**src/rtl/pipe_ctrl_seq.sv**
```systemverilog
// Pipeline sequencer for the 5-stage RV32 core: stage write enables, flush/bubble
// control, load-use stall counting and saturating stall/flush performance counters.
module pipe_ctrl_seq #(
  parameter int STALL_CYCLES = 2,
  parameter int FLUSH_CYCLES = 1,
  parameter int CNT_W        = 16
) (
  input  logic             clk,
  input  logic             reset,
  input  logic             hazard,
  input  logic             branch_taken,
  input  logic             mem_busy,
  input  logic             halt,
  input  logic             perf_clear,
  output logic             pc_we,
  output logic             if_id_we,
  output logic             if_id_flush,
  output logic             id_ex_we,
  output logic             id_ex_bubble,
  output logic             ex_mem_we,
  output logic             mem_wb_we,
  output logic [1:0]       stall_counter,
  output logic             halted,
  output logic [CNT_W-1:0] perf_stall_cycles,
  output logic [CNT_W-1:0] perf_flushes
);

  typedef enum logic [1:0] {
    ST_RUN    = 2'd0,
    ST_LSTALL = 2'd1,
    ST_FLUSH  = 2'd2,
    ST_HALTED = 2'd3
  } state_t;

  localparam logic [1:0] STALL_LAST = 2'(STALL_CYCLES - 1);
  localparam logic [1:0] FLUSH_LAST = 2'(FLUSH_CYCLES - 1);
  localparam logic [CNT_W-1:0] CNT_ONE = {{(CNT_W-1){1'b0}}, 1'b1};
  localparam logic [CNT_W-1:0] CNT_MAX = {CNT_W{1'b1}};

  state_t           state_q, state_d;
  logic [1:0]       cnt_q, cnt_d;
  logic [CNT_W-1:0] stall_cnt_q, stall_cnt_d;
  logic [CNT_W-1:0] flush_cnt_q, flush_cnt_d;
  logic             stall_evt;
  logic             flush_evt;

  function automatic logic [CNT_W-1:0] sat_inc(input logic [CNT_W-1:0] v);
    if (v == CNT_MAX) begin
      return v;
    end else begin
      return v + CNT_ONE;
    end
  endfunction

  // Next-state and Mealy output decode; the redirect case is shared by RUN, LSTALL and FLUSH.
  always_comb begin
    state_d       = state_q;
    cnt_d         = cnt_q;
    pc_we         = 1'b0;
    if_id_we      = 1'b0;
    if_id_flush   = 1'b0;
    id_ex_we      = 1'b0;
    id_ex_bubble  = 1'b0;
    ex_mem_we     = 1'b0;
    mem_wb_we     = 1'b0;
    stall_counter = 2'd0;
    halted        = 1'b0;
    stall_evt     = 1'b0;
    flush_evt     = 1'b0;

    if (reset) begin
      state_d = ST_RUN;
      cnt_d   = 2'd0;
    end else if (mem_busy && (state_q != ST_HALTED)) begin
      stall_evt = 1'b1;
      if (state_q == ST_LSTALL) begin
        stall_counter = cnt_q;
      end else begin
        stall_counter = 2'd0;
      end
    end else if ((state_q != ST_HALTED) && branch_taken) begin
      pc_we        = 1'b1;
      if_id_we     = 1'b1;
      if_id_flush  = 1'b1;
      id_ex_we     = 1'b1;
      id_ex_bubble = 1'b1;
      ex_mem_we    = 1'b1;
      mem_wb_we    = 1'b1;
      flush_evt    = 1'b1;
      state_d      = ST_FLUSH;
      cnt_d        = 2'd0;
    end else begin
      case (state_q)
        ST_RUN: begin
          if (halt) begin
            id_ex_we     = 1'b1;
            id_ex_bubble = 1'b1;
            ex_mem_we    = 1'b1;
            mem_wb_we    = 1'b1;
            state_d      = ST_HALTED;
          end else if (hazard) begin
            id_ex_we     = 1'b1;
            id_ex_bubble = 1'b1;
            ex_mem_we    = 1'b1;
            mem_wb_we    = 1'b1;
            stall_evt    = 1'b1;
            if (STALL_CYCLES > 1) begin
              state_d = ST_LSTALL;
              cnt_d   = 2'd1;
            end else begin
              state_d = ST_RUN;
              cnt_d   = 2'd0;
            end
          end else begin
            pc_we     = 1'b1;
            if_id_we  = 1'b1;
            id_ex_we  = 1'b1;
            ex_mem_we = 1'b1;
            mem_wb_we = 1'b1;
          end
        end
        ST_LSTALL: begin
          id_ex_we      = 1'b1;
          id_ex_bubble  = 1'b1;
          ex_mem_we     = 1'b1;
          mem_wb_we     = 1'b1;
          stall_counter = cnt_q;
          stall_evt     = 1'b1;
          if (cnt_q == STALL_LAST) begin
            state_d = ST_RUN;
            cnt_d   = 2'd0;
          end else begin
            cnt_d = cnt_q + 2'd1;
          end
        end
        ST_FLUSH: begin
          // Wrong-path hazard/halt are dropped; only the counter decides the exit.
          pc_we        = 1'b1;
          if_id_we     = 1'b1;
          if_id_flush  = 1'b1;
          id_ex_we     = 1'b1;
          id_ex_bubble = 1'b1;
          ex_mem_we    = 1'b1;
          mem_wb_we    = 1'b1;
          if (cnt_q == FLUSH_LAST) begin
            state_d = ST_RUN;
            cnt_d   = 2'd0;
          end else begin
            cnt_d = cnt_q + 2'd1;
          end
        end
        ST_HALTED: begin
          halted       = 1'b1;
          id_ex_we     = 1'b1;
          id_ex_bubble = 1'b1;
          ex_mem_we    = 1'b1;
          mem_wb_we    = 1'b1;
        end
        default: begin
          state_d = ST_RUN;
          cnt_d   = 2'd0;
        end
      endcase
    end
  end

  // Performance counter next values; clear wins over a same-cycle increment.
  always_comb begin
    stall_cnt_d = stall_cnt_q;
    flush_cnt_d = flush_cnt_q;
    if (reset || perf_clear) begin
      stall_cnt_d = {CNT_W{1'b0}};
      flush_cnt_d = {CNT_W{1'b0}};
    end else begin
      if (stall_evt) begin
        stall_cnt_d = sat_inc(stall_cnt_q);
      end else begin
        stall_cnt_d = stall_cnt_q;
      end
      if (flush_evt) begin
        flush_cnt_d = sat_inc(flush_cnt_q);
      end else begin
        flush_cnt_d = flush_cnt_q;
      end
    end
  end

  // Sequencer state and counter registers.
  always_ff @(posedge clk) begin
    if (reset) begin
      state_q     <= ST_RUN;
      cnt_q       <= 2'd0;
      stall_cnt_q <= {CNT_W{1'b0}};
      flush_cnt_q <= {CNT_W{1'b0}};
    end else begin
      state_q     <= state_d;
      cnt_q       <= cnt_d;
      stall_cnt_q <= stall_cnt_d;
      flush_cnt_q <= flush_cnt_d;
    end
  end

  assign perf_stall_cycles = stall_cnt_q;
  assign perf_flushes      = flush_cnt_q;

endmodule

```
**config.mk**
```make
export PLATFORM = ihp-sg13g2
export DESIGN_NAME = pipe_ctrl_seq
export DESIGN_NICKNAME = d
export VERILOG_FILES = /design/src/rtl/pipe_ctrl_seq.sv
export SDC_FILE = /design/constraint.sdc
export NUM_CORES = 1
export LEC_CHECK = 0
export ABC_AREA = 1
export BUFFER_PORTS_ARGS = -buffer_cell sg13g2_buf_2
export CAP_MARGIN = 20
export CORE_ASPECT_RATIO = 2
export CORE_MARGIN = 25
export CORE_UTILIZATION = 35
export DETAILED_ROUTE_END_ITERATION = 10
export GPL_ROUTABILITY_DRIVEN = 1
export SYNTH_ARGS = -nofsm -noshare
export SYNTH_HDL_FRONTEND = slang
export SYNTH_SLANG_ARGS = --single-unit
```
**constraint.sdc**
```tcl
create_clock -name clk -period 4.6 [get_ports clk]
set_clock_uncertainty 0.05 [all_clocks]
set_input_delay 1.15 -clock clk [delete_from_list [all_inputs] [get_ports clk]]
set_output_delay 1.15 -clock clk [all_outputs]
set_load 0.05 [all_outputs]
```
# After elaboration in Yosys (flattened, before gate mapping)
# Index checks and enable logic that the tools add are counted.
# word_totals
mem_bits_rw	0
register_bits	36
output_inout_bits	42
in_bits	7
mem_bits_ro	0
wordCells	82
latchBits	0
memories	0
# op_classes
shift	0
reduce_logical	13
div	0
muxes	47
n_bitwise	3
n_eq_ne	12
magnitude_cmp	0
add_sub_neg	3
mul	0
# ops
cell	count
$add A16 B1 Y16 const B	2
$eq A16 B16 Y1 const B	2
$mux W1	29
$mux W2	13
$pmux W2 S3	2
$ne A3 B3 Y1 const B	3
$pmux W1 S2	3
$reduce_and A5 Y1	1
$eq A2 B1 Y1 const B	2
$eq A2 B2 Y1 const B	2
$logic_not A2 Y1	2
$ne A4 B4 Y1 const B	1
$reduce_and A2 Y1	2
$reduce_and A4 Y1	1
$reduce_bool A4 Y1	1
$reduce_or A4 Y1	1
$ne A3 B1 Y1 const B	1
$not A1 Y1	3
$reduce_or A3 Y1	1
$add A2 B1 Y2 const B	1
$logic_and A1 B1 Y1	2
$ne A2 B2 Y1 const B	1
$reduce_or A2 Y1	1
$logic_or A1 B1 Y1	1

# Longest topological paths before layout
# Gate-level depths: netlist of run 1.
# depth
depth_word	7
ltp_mapped	12
ltp_nobuf	11

# Worst setup path after synthesis of run 1
# No wires, ideal clock.
# synth_timing
path_kind	input-to-output
start	input reset
end	output pc_we
slack_ns	1.292
arrival_ns	2.108
required_ns	3.400
cell_stages	5
cell_sequence	buf_1 inv_1 nand2_1 a21oi_1 buf_1
# synth_via
elab_chain_cells	1
# synth_rtl
item	line_no	rtl
start, declared	9	input logic reset,
$mux W1	n/a	
end, declared	15	output logic pc_we,
# No other way between the ends.

# Worst setup path in the final report of run 1
# layout_timing
start	input branch_taken
end	output stall_counter[1]
# layout_via
elab_chain_cells	4
# layout_rtl
item	line_no	rtl
start, declared	11	input logic branch_taken,
$logic_and A1 B1 Y1	81	end else if ((state_q != ST_HALTED) && branch_taken) begin
$mux W2	81	
$mux W2	74	end else if (mem_busy && (state_q != ST_HALTED)) begin
$mux W2	71	if (reset) begin
end, declared	22	output logic [1:0] stall_counter,
# No other way between the ends.

==> results.sh, run 1 <==
export IMPL_status="complete, no violations"
export IMPL_finalSetupViolations=0
export IMPL_vias=1959
export IMPL_cts_tree="built"
export IMPL_grt_antenna_before_repair=0
export IMPL_synth_distinct_cells=27
export IMPL_first_iter_violations=96
export IMPL_synth_top_area_frac=0.461
export IMPL_path_max_fanout=5
export IMPL_cts_hold_fix_buffers=0
export IMPL_drive_gt1_frac=0.199
export IMPL_num_antenna_cells=0
export IMPL_pwr_share_seq=0.604
export IMPL_utilization=0.447
export IMPL_required_ns=3.40
export IMPL_p_clk_frac=0.323
export IMPL_fp_coreArea_mm2=0.0105
export IMPL_die_width_um=124
export IMPL_grt_most_used_layer="Metal2"
export IMPL_dp_slack_ns=1.63
export IMPL_fin_crit_sh=0.646
export IMPL_powerDensity_mw_per_mm2=153
export IMPL_yosysWarnings=1
export IMPL_die_area_mm2=0.0245
export IMPL_use_metal4=0.00209
export IMPL_initial_core_util=0.363
export IMPL_synth_mux_area_frac=0
export IMPL_cts_path_max_buffers=2
export IMPL_netlist_top_cells_count="nor2_1, nand2_1, dfrbpq_1, inv_1, a21oi_1"
export IMPL_cp_start_kind="input pin"
export IMPL_p_sw_w=0.000128
export IMPL_design_area_mm2=0.00472
export IMPL_numPortBuffers=48
export IMPL_wl_metal3_mm=2.84
export IMPL_slowest_stage="buf_2"
export IMPL_worst_slew_pin_slew_ns=0.302
export IMPL_hold_violations=0
export IMPL_path_delay_family="buffers and inverters"
export IMPL_ctsHtreeMaxLevel=3
export IMPL_ys_seq_area_frac=0.461
export IMPL_yosysTopAreaCell="dfrbpq_1"
export IMPL_detail_route_antenna_nets=0
export IMPL_grtUsagemetal3=0.0558
export IMPL_dpl_hpwl_mm=6.36
export IMPL_switching_share=0.178
export IMPL_placed_area_mm2=0.00449
export IMPL_num_rows=38
export IMPL_grt_max_degree=9
export IMPL_min_path_type="reg2reg"
export IMPL_wl_per_cell_um=20.6
export IMPL_tns_ns=0
export IMPL_synth_compound_area_frac=0.0863
export IMPL_drv_slew=0
export IMPL_fillers=686
export IMPL_rsz0062_at_grt="no"
export IMPL_min_period_ns=2.97
export IMPL_setup_slack_ns=1.63
export IMPL_drt_first_pass_iters=4
export IMPL_crit_type="in2out"
export IMPL_drv_fanout=0
export IMPL_io_pins=49
export IMPL_cts_resized=0
export IMPL_max_freq_mhz=337
export IMPL_ys_top_cells_by_area="dfrbpq_1, nor2_1, nand2_1"
export IMPL_synth_most_common_cell="nor2_1"
export IMPL_grt_pass1_vias=1875
export IMPL_grt_remaining_overflow=0
export IMPL_cts_clk_slew_worst_paths_ns=0.03
export IMPL_clk_latency_ns=0.17
export IMPL_crit_chain="buf_2 > inv_1 > nor2_1 > inv_1 > nor2_1 > nor4_1 > buf_2"
export IMPL_synth_simple_area_share=0.328
export IMPL_cts_made_buffers=9
export IMPL_combPwrFrac=0.073
export IMPL_nNetsFinal=377
export IMPL_cap_violations=0
export IMPL_cp_num_buf_inv=4
export IMPL_regArea_mm2=0.00176
export IMPL_grtUsagemetal2=0.134
export IMPL_die_y_um=198
export IMPL_synth_comb_area_leader="simple AND/OR/NAND/NOR gates"
export IMPL_worstSetupEndpointType="primary output"
export IMPL_synthXorXnorAreaFrac=0.0417
export IMPL_synth_main_ff_cell="dfrbpq_1"
export IMPL_syn2layout_area_growth_pct=23.3
export IMPL_routed_wl_mm=7.68
export IMPL_p_int_w=0.000591
export IMPL_finalPower_w=0.000720
export IMPL_root_buffer="buf_8"
export IMPL_arrival_ns=1.77
export IMPL_globalplace_congestion=0.514
export IMPL_grt_usage=0.0455
export IMPL_slew_headroom=0.880
export IMPL_drc=0
export IMPL_nWellTaps=0
export IMPL_cts_post_setup_buffers_inserted=0
export IMPL_slowest_delay_ns=0.19
export IMPL_detail_route_vias_per_cell=5.27
export IMPL_irDropWorstVdd_uv=1260
export IMPL_syn_avg_cell_area_um2=13.8
export IMPL_grt_pass1_wl_mm=12.2
export IMPL_synth_cells=277
export IMPL_yosys_register_bits=36
export IMPL_netlist_area_mm2=0.00383
export IMPL_total_leakage_power_nw=375
export IMPL_wl_metal2_mm=4.61
export IMPL_wl_metal4_um=237
export IMPL_clock_sinks=36
export IMPL_multi_input_area_mm2=0.00175
## worst min-delay path, stage by stage, from the launching register on
cell      delay, ns
dfrbpq_1       0.19
nor2_2         0.06
nor2_1         0.04
## final timing paths
check	startpoint	to	slack [ns]	cells after the start
worst max register to register	perf_flushes[1]$_SDFFE_PP0P_	perf_flushes[5]$_SDFFE_PP0P_	2.18	12
worst max-delay path	branch_taken	stall_counter[1]	1.63	7
worst min register to register	perf_flushes[8]$_SDFFE_PP0P_	perf_flushes[8]$_SDFFE_PP0P_	0.27	2
worst min-delay path	perf_flushes[8]$_SDFFE_PP0P_	perf_flushes[8]$_SDFFE_PP0P_	0.27	2
## power groups by stage
stage	Sequential, W	Combinational, W	Clock [W]
floorplan	0.000441	0.0000349	0
global placement	0.000438	0.0000522	0
detailed placement	0.000438	0.0000526	0
CTS	0.000435	0.0000528	0.000240
global route	0.000435	0.0000594	0.000254
finish	0.000435	0.0000525	0.000233
## metrics by stage
stage                     hold WS, ns  cells
after floorplan                 0.264    312
after global placement          0.253    359
after detailed placement        0.258    359
after CTS                       0.266    372
after global routing            0.291    372
final                           0.266    372
## cell families (layout without fill, tap and decap cells)
kind of cell           after synthesis  in the layout
AO/OA/AOI/OAI                       35             35
XOR/XNOR                            11             11
buffers and inverters               47            107
flip-flops                          36             36
other                                1             36
AND/OR/NAND/NOR                    147            147
## placed cells by master, fill, tap and decap left out
master    synthesis  layout
buf_2             0      48
nor2_1           43      43
inv_1            36      40
nand2_1          39      39
dfrbpq_1         36      36
tiehi             1      36
a21oi_1          22      22
nand3_1          19      19
nor3_1           12      12
xnor2_1          11      11
o21ai_1          10      10
nor2_2            9       9
buf_8             1       9
buf_1             7       8
nand4_1           5       5
nand2b_1          5       5
nor3_2            4       4
nor4_1            3       3
nor2b_1           3       3
nand2_2           2       2
a221oi_1          2       2
nand3b_1          1       1
inv_2             1       1
a22oi_1           1       1
inv_8             1       1
and2_1            1       1
and3_1            1       1
## sequential cells by signal, indices dropped and copies added (netlist names)
register           cells
cnt_q                  2
perf_flushes          16
perf_stall_cycles     16
state_q                2
## layer usage
| metal | share of wire | vias to the layer above |
|---|---|---|
| Metal2 | 0.60 | 833 |
| Metal3 | 0.37 | 46 |
| Metal5 | 0 | - |
| Metal4 | 0.031 | 0 |
| Metal1 | - | 1080 |
## cell type report
class,instances,share of cell area
Clock inverter,4,0.00461
Inverter,38,0.0469
Clock buffer,9,0.0450
Multi-Input combinational cell,193,0.370
Sequential cell,36,0.374
Timing Repair Buffer,56,0.105
Tie cell,36,0.0554
(Power assumes the default switching activity.)
==> run 2: changes to the inputs <==
clock period = 2.55 ns   (was 4.6 ns; I/O delays follow)
==> results.sh, run 2 (synthesized netlist as in run 1, its figures left out) <==
export IMPL_crit_chain="nand2_2 > nor3_2 > nand4_1 > nor3_2 > nand4_1 > nor3_2 > nand3_1 > buf_1 > buf_1 > nand3_1 > nand2_1 > nor2_1"
export IMPL_io_pins=49
export IMPL_drv_slew=0
export IMPL_finalSetupViolations=0
export IMPL_grt_max_degree=9
export IMPL_powerDensity_mw_per_mm2=275
export IMPL_clock_sinks=36
export IMPL_cts_resized=0
export IMPL_grt_usage=0.0478
export IMPL_cts_post_setup_buffers_inserted=0
export IMPL_globalplace_congestion=0.513
export IMPL_switching_share=0.178
export IMPL_drv_fanout=0
export IMPL_die_width_um=124
export IMPL_max_freq_mhz=470
export IMPL_hold_violations=0
export IMPL_total_leakage_power_nw=377
export IMPL_slew_headroom=0.859
export IMPL_dp_cells=360
export IMPL_nWellTaps=0
export IMPL_detail_route_antenna_nets=0
export IMPL_worstSetupEndpointType="flop"
export IMPL_crit_type="reg2reg"
export IMPL_ctsHtreeMaxLevel=3
export IMPL_drc=0
export IMPL_root_buffer="buf_8"
export IMPL_slowest_delay_ns=0.25
export IMPL_drt_first_pass_iters=4
export IMPL_cp_num_buf_inv=2
export IMPL_grt_pass1_wl_mm=12.6
export IMPL_initial_core_util=0.363
export IMPL_cts_clk_slew_worst_paths_ns=0.03
export IMPL_cts_tree="built"
export IMPL_nNetsFinal=378
export IMPL_grt_antenna_before_repair=0
export IMPL_wl_per_cell_um=21.4
export IMPL_dpl_hpwl_mm=6.67
export IMPL_status="complete, no violations"
export IMPL_arrival_ns=2.12
export IMPL_cts_made_buffers=9
export IMPL_die_area_mm2=0.0245
export IMPL_combPwrFrac=0.073
export IMPL_cap_violations=0
export IMPL_cts_hold_fix_buffers=0
export IMPL_tns_ns=0
export IMPL_detail_route_vias_per_cell=5.08
export IMPL_p_int_w=0.00107
export IMPL_cp_start_kind="flop"
export IMPL_first_iter_violations=124
export IMPL_rsz0062_at_grt="no"
export IMPL_p_sw_w=0.000231
export IMPL_num_antenna_cells=0
export IMPL_p_clk_frac=0.323
export IMPL_irDropWorstVdd_uv=1960
export IMPL_fin_crit_sh=0.835
export IMPL_cts_path_max_buffers=2
export IMPL_dp_slack_ns=0.435
export IMPL_worst_slew_pin_slew_ns=0.354
export IMPL_grt_pass1_vias=1899
export IMPL_final_common_cell="buf_2"
export IMPL_min_period_ns=2.13
export IMPL_vias=1896
export IMPL_crit_top_cell="nor3_2"
export IMPL_syn2layout_area_growth_pct=23.5
export IMPL_final_cell_mix="buf_2, nor2_1, inv_1"
export IMPL_routed_wl_mm=7.98
export IMPL_fp_coreArea_mm2=0.0105
export IMPL_pwr_share_seq=0.604
export IMPL_drive_gt1_frac=0.198
export IMPL_post_layout_nonfiller_instances=373
export IMPL_numPortBuffers=48
export IMPL_required_ns=2.54
export IMPL_setup_slack_ns=0.422
export IMPL_fillers=684
export IMPL_path_delay_family="simple AND/OR/NAND/NOR gates"
export IMPL_num_rows=38
export IMPL_grt_remaining_overflow=0
export IMPL_clk_latency_ns=0.17
export IMPL_min_path_type="reg2reg"
export IMPL_slowest_stage="nand4_1"
export IMPL_path_max_fanout=7
export IMPL_die_y_um=198
-- run 2: cell types whose count changed in the layout (fill, tap and decap cells not counted) --
cell / previous run / this run
buf_1: 8 / 9
-- run 2: layout make-up --
type	instances	area (um2)	share of cell area
clock buffer	9	212	0.0449
clock inverter	4	21.8	0.00461
inverter	38	221	0.0468
multi-input combinational	193	1750	0.369
sequential	36	1760	0.373
tie	36	261	0.0553
timing repair buffer	57	501	0.106
-- run 2: per-stage QoR --
step                      hold slack, ns  total power (W)  cell area [um2]  utilization
after floorplan                    0.264         0.000859             4080            -
after global placement             0.249         0.000885             4490        0.426
after detailed placement           0.261         0.000886             4490        0.426
after CTS                          0.268          0.00131             4730        0.448
after global routing               0.282          0.00135             4730        0.448
final                              0.263          0.00130             4730        0.448
-- run 2: per-layer routing --
| layer | global-route usage | vias up | wire length [um] |
|---|---|---|---|
| Metal1 | - | 1073 | - |
| Metal5 | 0 | - | 0 |
| Metal4 | 0 | 0 | 211 |
| Metal3 | 0.0584 | 35 | 2790 |
| Metal2 | 0.144 | 788 | 4980 |
-- run 2: worst min-delay path: cells and delay by family (launching register included) --
kind / cells / cell delay, ns
flip-flops: 1 / 0.19
AND/OR/NAND/NOR: 1 / 0.04
AO/OA/AOI/OAI: 1 / 0.05
-- run 2: path summary, 6_finish.rpt --
kind | to | slack [ns] | depth (start not counted) | startpoint
hold reg to reg | perf_stall_cycles[13]$_SDFFE_PP0P_ | 0.26 | 2 | perf_stall_cycles[13]$_SDFFE_PP0P_
setup reg to reg | perf_flushes[2]$_SDFFE_PP0P_ | 0.42 | 12 | perf_flushes[1]$_SDFFE_PP0P_
setup / recovery | perf_flushes[2]$_SDFFE_PP0P_ | 0.42 | 12 | perf_flushes[1]$_SDFFE_PP0P_
hold / removal | perf_stall_cycles[13]$_SDFFE_PP0P_ | 0.26 | 2 | perf_stall_cycles[13]$_SDFFE_PP0P_
-- run 2: power by group through the flow --
stage	Sequential, W	Clock [W]	Combinational, W
3_3_place_gp	0.000791	0	0.0000942
5_1_grt	0.000785	0.000452	0.000108
6_report	0.000785	0.000419	0.0000948
2_1_floorplan	0.000796	0	0.0000630
4_1_cts	0.000784	0.000431	0.0000950
3_5_place_dp	0.000791	0	0.0000948
==> run 3: changes to the inputs <==
clock period = 2.2 ns   (was 2.55 ns; I/O delays follow)
==> results.sh, run 3 (synthesized netlist as in run 1, its figures left out) <==
export IMPL_min_path_type="reg2reg"
export IMPL_cts_hold_fix_buffers=0
export IMPL_grt_usage=0.0455
export IMPL_min_period_ns=2.09
export IMPL_finalPower_w=0.00151
export IMPL_cts_clk_slew_worst_paths_ns=0.03
export IMPL_nNetsFinal=403
export IMPL_tns_ns=0
export IMPL_grtUsagemetal3=0.0570
export IMPL_initial_core_util=0.363
export IMPL_crit_chain="nand2_2 > nor3_2 > nand4_1 > nor3_2 > nand4_1 > buf_1 > buf_1 > buf_1 > buf_1 > buf_1 > buf_1 > nor2_1 > xnor2_1 > nand3_1 > a21oi_1"
export IMPL_drv_slew=0
export IMPL_nWellTaps=0
export IMPL_cts_path_max_buffers=2
export IMPL_vias=2075
export IMPL_wl_per_cell_um=20.7
export IMPL_finalSetupViolations=0
export IMPL_fillers=671
export IMPL_final_common_cell="buf_2"
export IMPL_clk_latency_ns=0.17
export IMPL_powerDensity_mw_per_mm2=307
export IMPL_cts_made_buffers=9
export IMPL_status="complete, no violations"
export IMPL_fin_crit_sh=0.948
export IMPL_slowest_stage="nand4_1"
export IMPL_crit_type="reg2reg"
export IMPL_grt_most_used_layer="Metal2"
export IMPL_setup_slack_ns=0.114
export IMPL_critical_path_endpoint="perf_flushes[13]$_SDFFE_PP0P_"
export IMPL_syn2layout_area_growth_pct=28.3
export IMPL_path_max_fanout=5
export IMPL_dp_slack_ns=0.133
export IMPL_utilization=0.465
export IMPL_clock_sinks=36
export IMPL_root_buffer="buf_8"
export IMPL_first_iter_violations=145
export IMPL_die_y_um=198
export IMPL_crit_top_cell="buf_1"
export IMPL_required_ns=2.20
export IMPL_reg2reg_to="perf_flushes[13]$_SDFFE_PP0P_"
export IMPL_grt_pass1_vias=1855
export IMPL_path_delay_family="simple AND/OR/NAND/NOR gates"
export IMPL_cp_num_buf_inv=6
export IMPL_cap_violations=0
export IMPL_r2r_start="perf_flushes[0]$_SDFFE_PP0P_"
export IMPL_grt_max_degree=9
export IMPL_die_width_um=124
export IMPL_max_freq_mhz=479
export IMPL_num_antenna_cells=0
export IMPL_cts_resized=0
export IMPL_use_metal4=0
export IMPL_slowest_delay_ns=0.25
export IMPL_dpl_hpwl_mm=6.48
export IMPL_grt_pass1_wl_mm=12.1
export IMPL_detail_route_vias_per_cell=5.21
export IMPL_grtUsagemetal2=0.135
export IMPL_ctsHtreeMaxLevel=3
export IMPL_final_cell_mix="buf_2, nor2_1, inv_1"
export IMPL_design_area_mm2=0.00491
export IMPL_irDropWorstVdd_uv=3100
export IMPL_cts_post_setup_buffers_inserted=0
export IMPL_cp_start_kind="flop"
export IMPL_drive_gt1_frac=0.186
export IMPL_drt_first_pass_iters=4
export IMPL_hold_violations=0
export IMPL_grt_remaining_overflow=0
export IMPL_r2r_cells=15
export IMPL_worstSetupPathDepth=15
export IMPL_total_leakage_power_nw=365
export IMPL_crit_start="perf_flushes[0]$_SDFFE_PP0P_"
export IMPL_numPortBuffers=48
export IMPL_worst_slew_pin_slew_ns=0.234
export IMPL_arrival_ns=2.08
export IMPL_num_rows=38
export IMPL_globalplace_congestion=0.516
export IMPL_io_pins=49
export IMPL_slew_headroom=0.907
export IMPL_die_area_mm2=0.0245
export IMPL_drc=0
export IMPL_detail_route_antenna_nets=0
export IMPL_reg2reg_slack_ns=0.11
export IMPL_drv_fanout=0
export IMPL_worstSetupEndpointType="flop"
export IMPL_routed_wl_mm=8.26
export IMPL_placed_area_mm2=0.00451
export IMPL_cts_tree="built"
export IMPL_fp_coreArea_mm2=0.0105
export IMPL_grt_antenna_before_repair=0
run 3: changes by cell type in the layout (fill, tap and decap cells not counted), sizes merged:
| cell | before | now |
|---|---|---|
| buf | 66 | 91 |
run 3: metrics by stage:
stage | hold slack [ns] | cells
6_report | 0.272 | 398
5_1_grt | 0.285 | 398
4_1_cts | 0.266 | 375
3_5_place_dp | 0.256 | 362
3_3_place_gp | 0.254 | 362
2_1_floorplan | 0.264 | 312
run 3: layout make-up:
cell class | instances | area, um2 | share of cell area
Timing Repair Buffer | 82 | 682 | 0.139
Inverter | 38 | 221 | 0.0451
Sequential cell | 36 | 1760 | 0.359
Tie cell | 36 | 261 | 0.0532
Clock inverter | 4 | 21.8 | 0.00444
Multi-Input combinational cell | 193 | 1750 | 0.356
Clock buffer | 9 | 212 | 0.0433
run 3: power by group:
part	internal, W	switching (W)
Sequential	0.000901	0.00000858
Clock	0.000305	0.000181
Combinational	0.0000311	0.0000789
run 3: worst min path at each step:
stage,start,to,slack [ns],cells after the start
6_report,perf_flushes[8]$_SDFFE_PP0P_,perf_flushes[8]$_SDFFE_PP0P_,0.27,2
5_1_grt,perf_stall_cycles[1]$_SDFFE_PP0P_,perf_stall_cycles[1]$_SDFFE_PP0P_,0.29,2
4_1_cts,perf_stall_cycles[1]$_SDFFE_PP0P_,perf_stall_cycles[1]$_SDFFE_PP0P_,0.27,2
3_3_place_gp,perf_stall_cycles[1]$_SDFFE_PP0P_,perf_stall_cycles[1]$_SDFFE_PP0P_,0.25,2
2_1_floorplan,state_q[0]$_SDFFE_PP0P_,state_q[0]$_SDFFE_PP0P_,0.26,2
3_5_place_dp,perf_stall_cycles[1]$_SDFFE_PP0P_,perf_stall_cycles[1]$_SDFFE_PP0P_,0.26,2
run 3: worst register-to-register path: stages (launching register included):
cell	delay [ns]
dfrbpq_1	0.22
nand2_2	0.09
nor3_2	0.13
nand4_1	0.19
nor3_2	0.21
nand4_1	0.25
buf_1	0.12
buf_1	0.07
buf_1	0.07
buf_1	0.06
buf_1	0.06
buf_1	0.07
nor2_1	0.07
xnor2_1	0.10
nand3_1	0.10
a21oi_1	0.08
run 3: layer usage:
layer,routed length (um),vias up,share of wire
Metal4,390,2,0.047
Metal1,-,1134,-
Metal2,4930,868,0.60
Metal5,19,-,0.0023
Metal3,2920,71,0.35
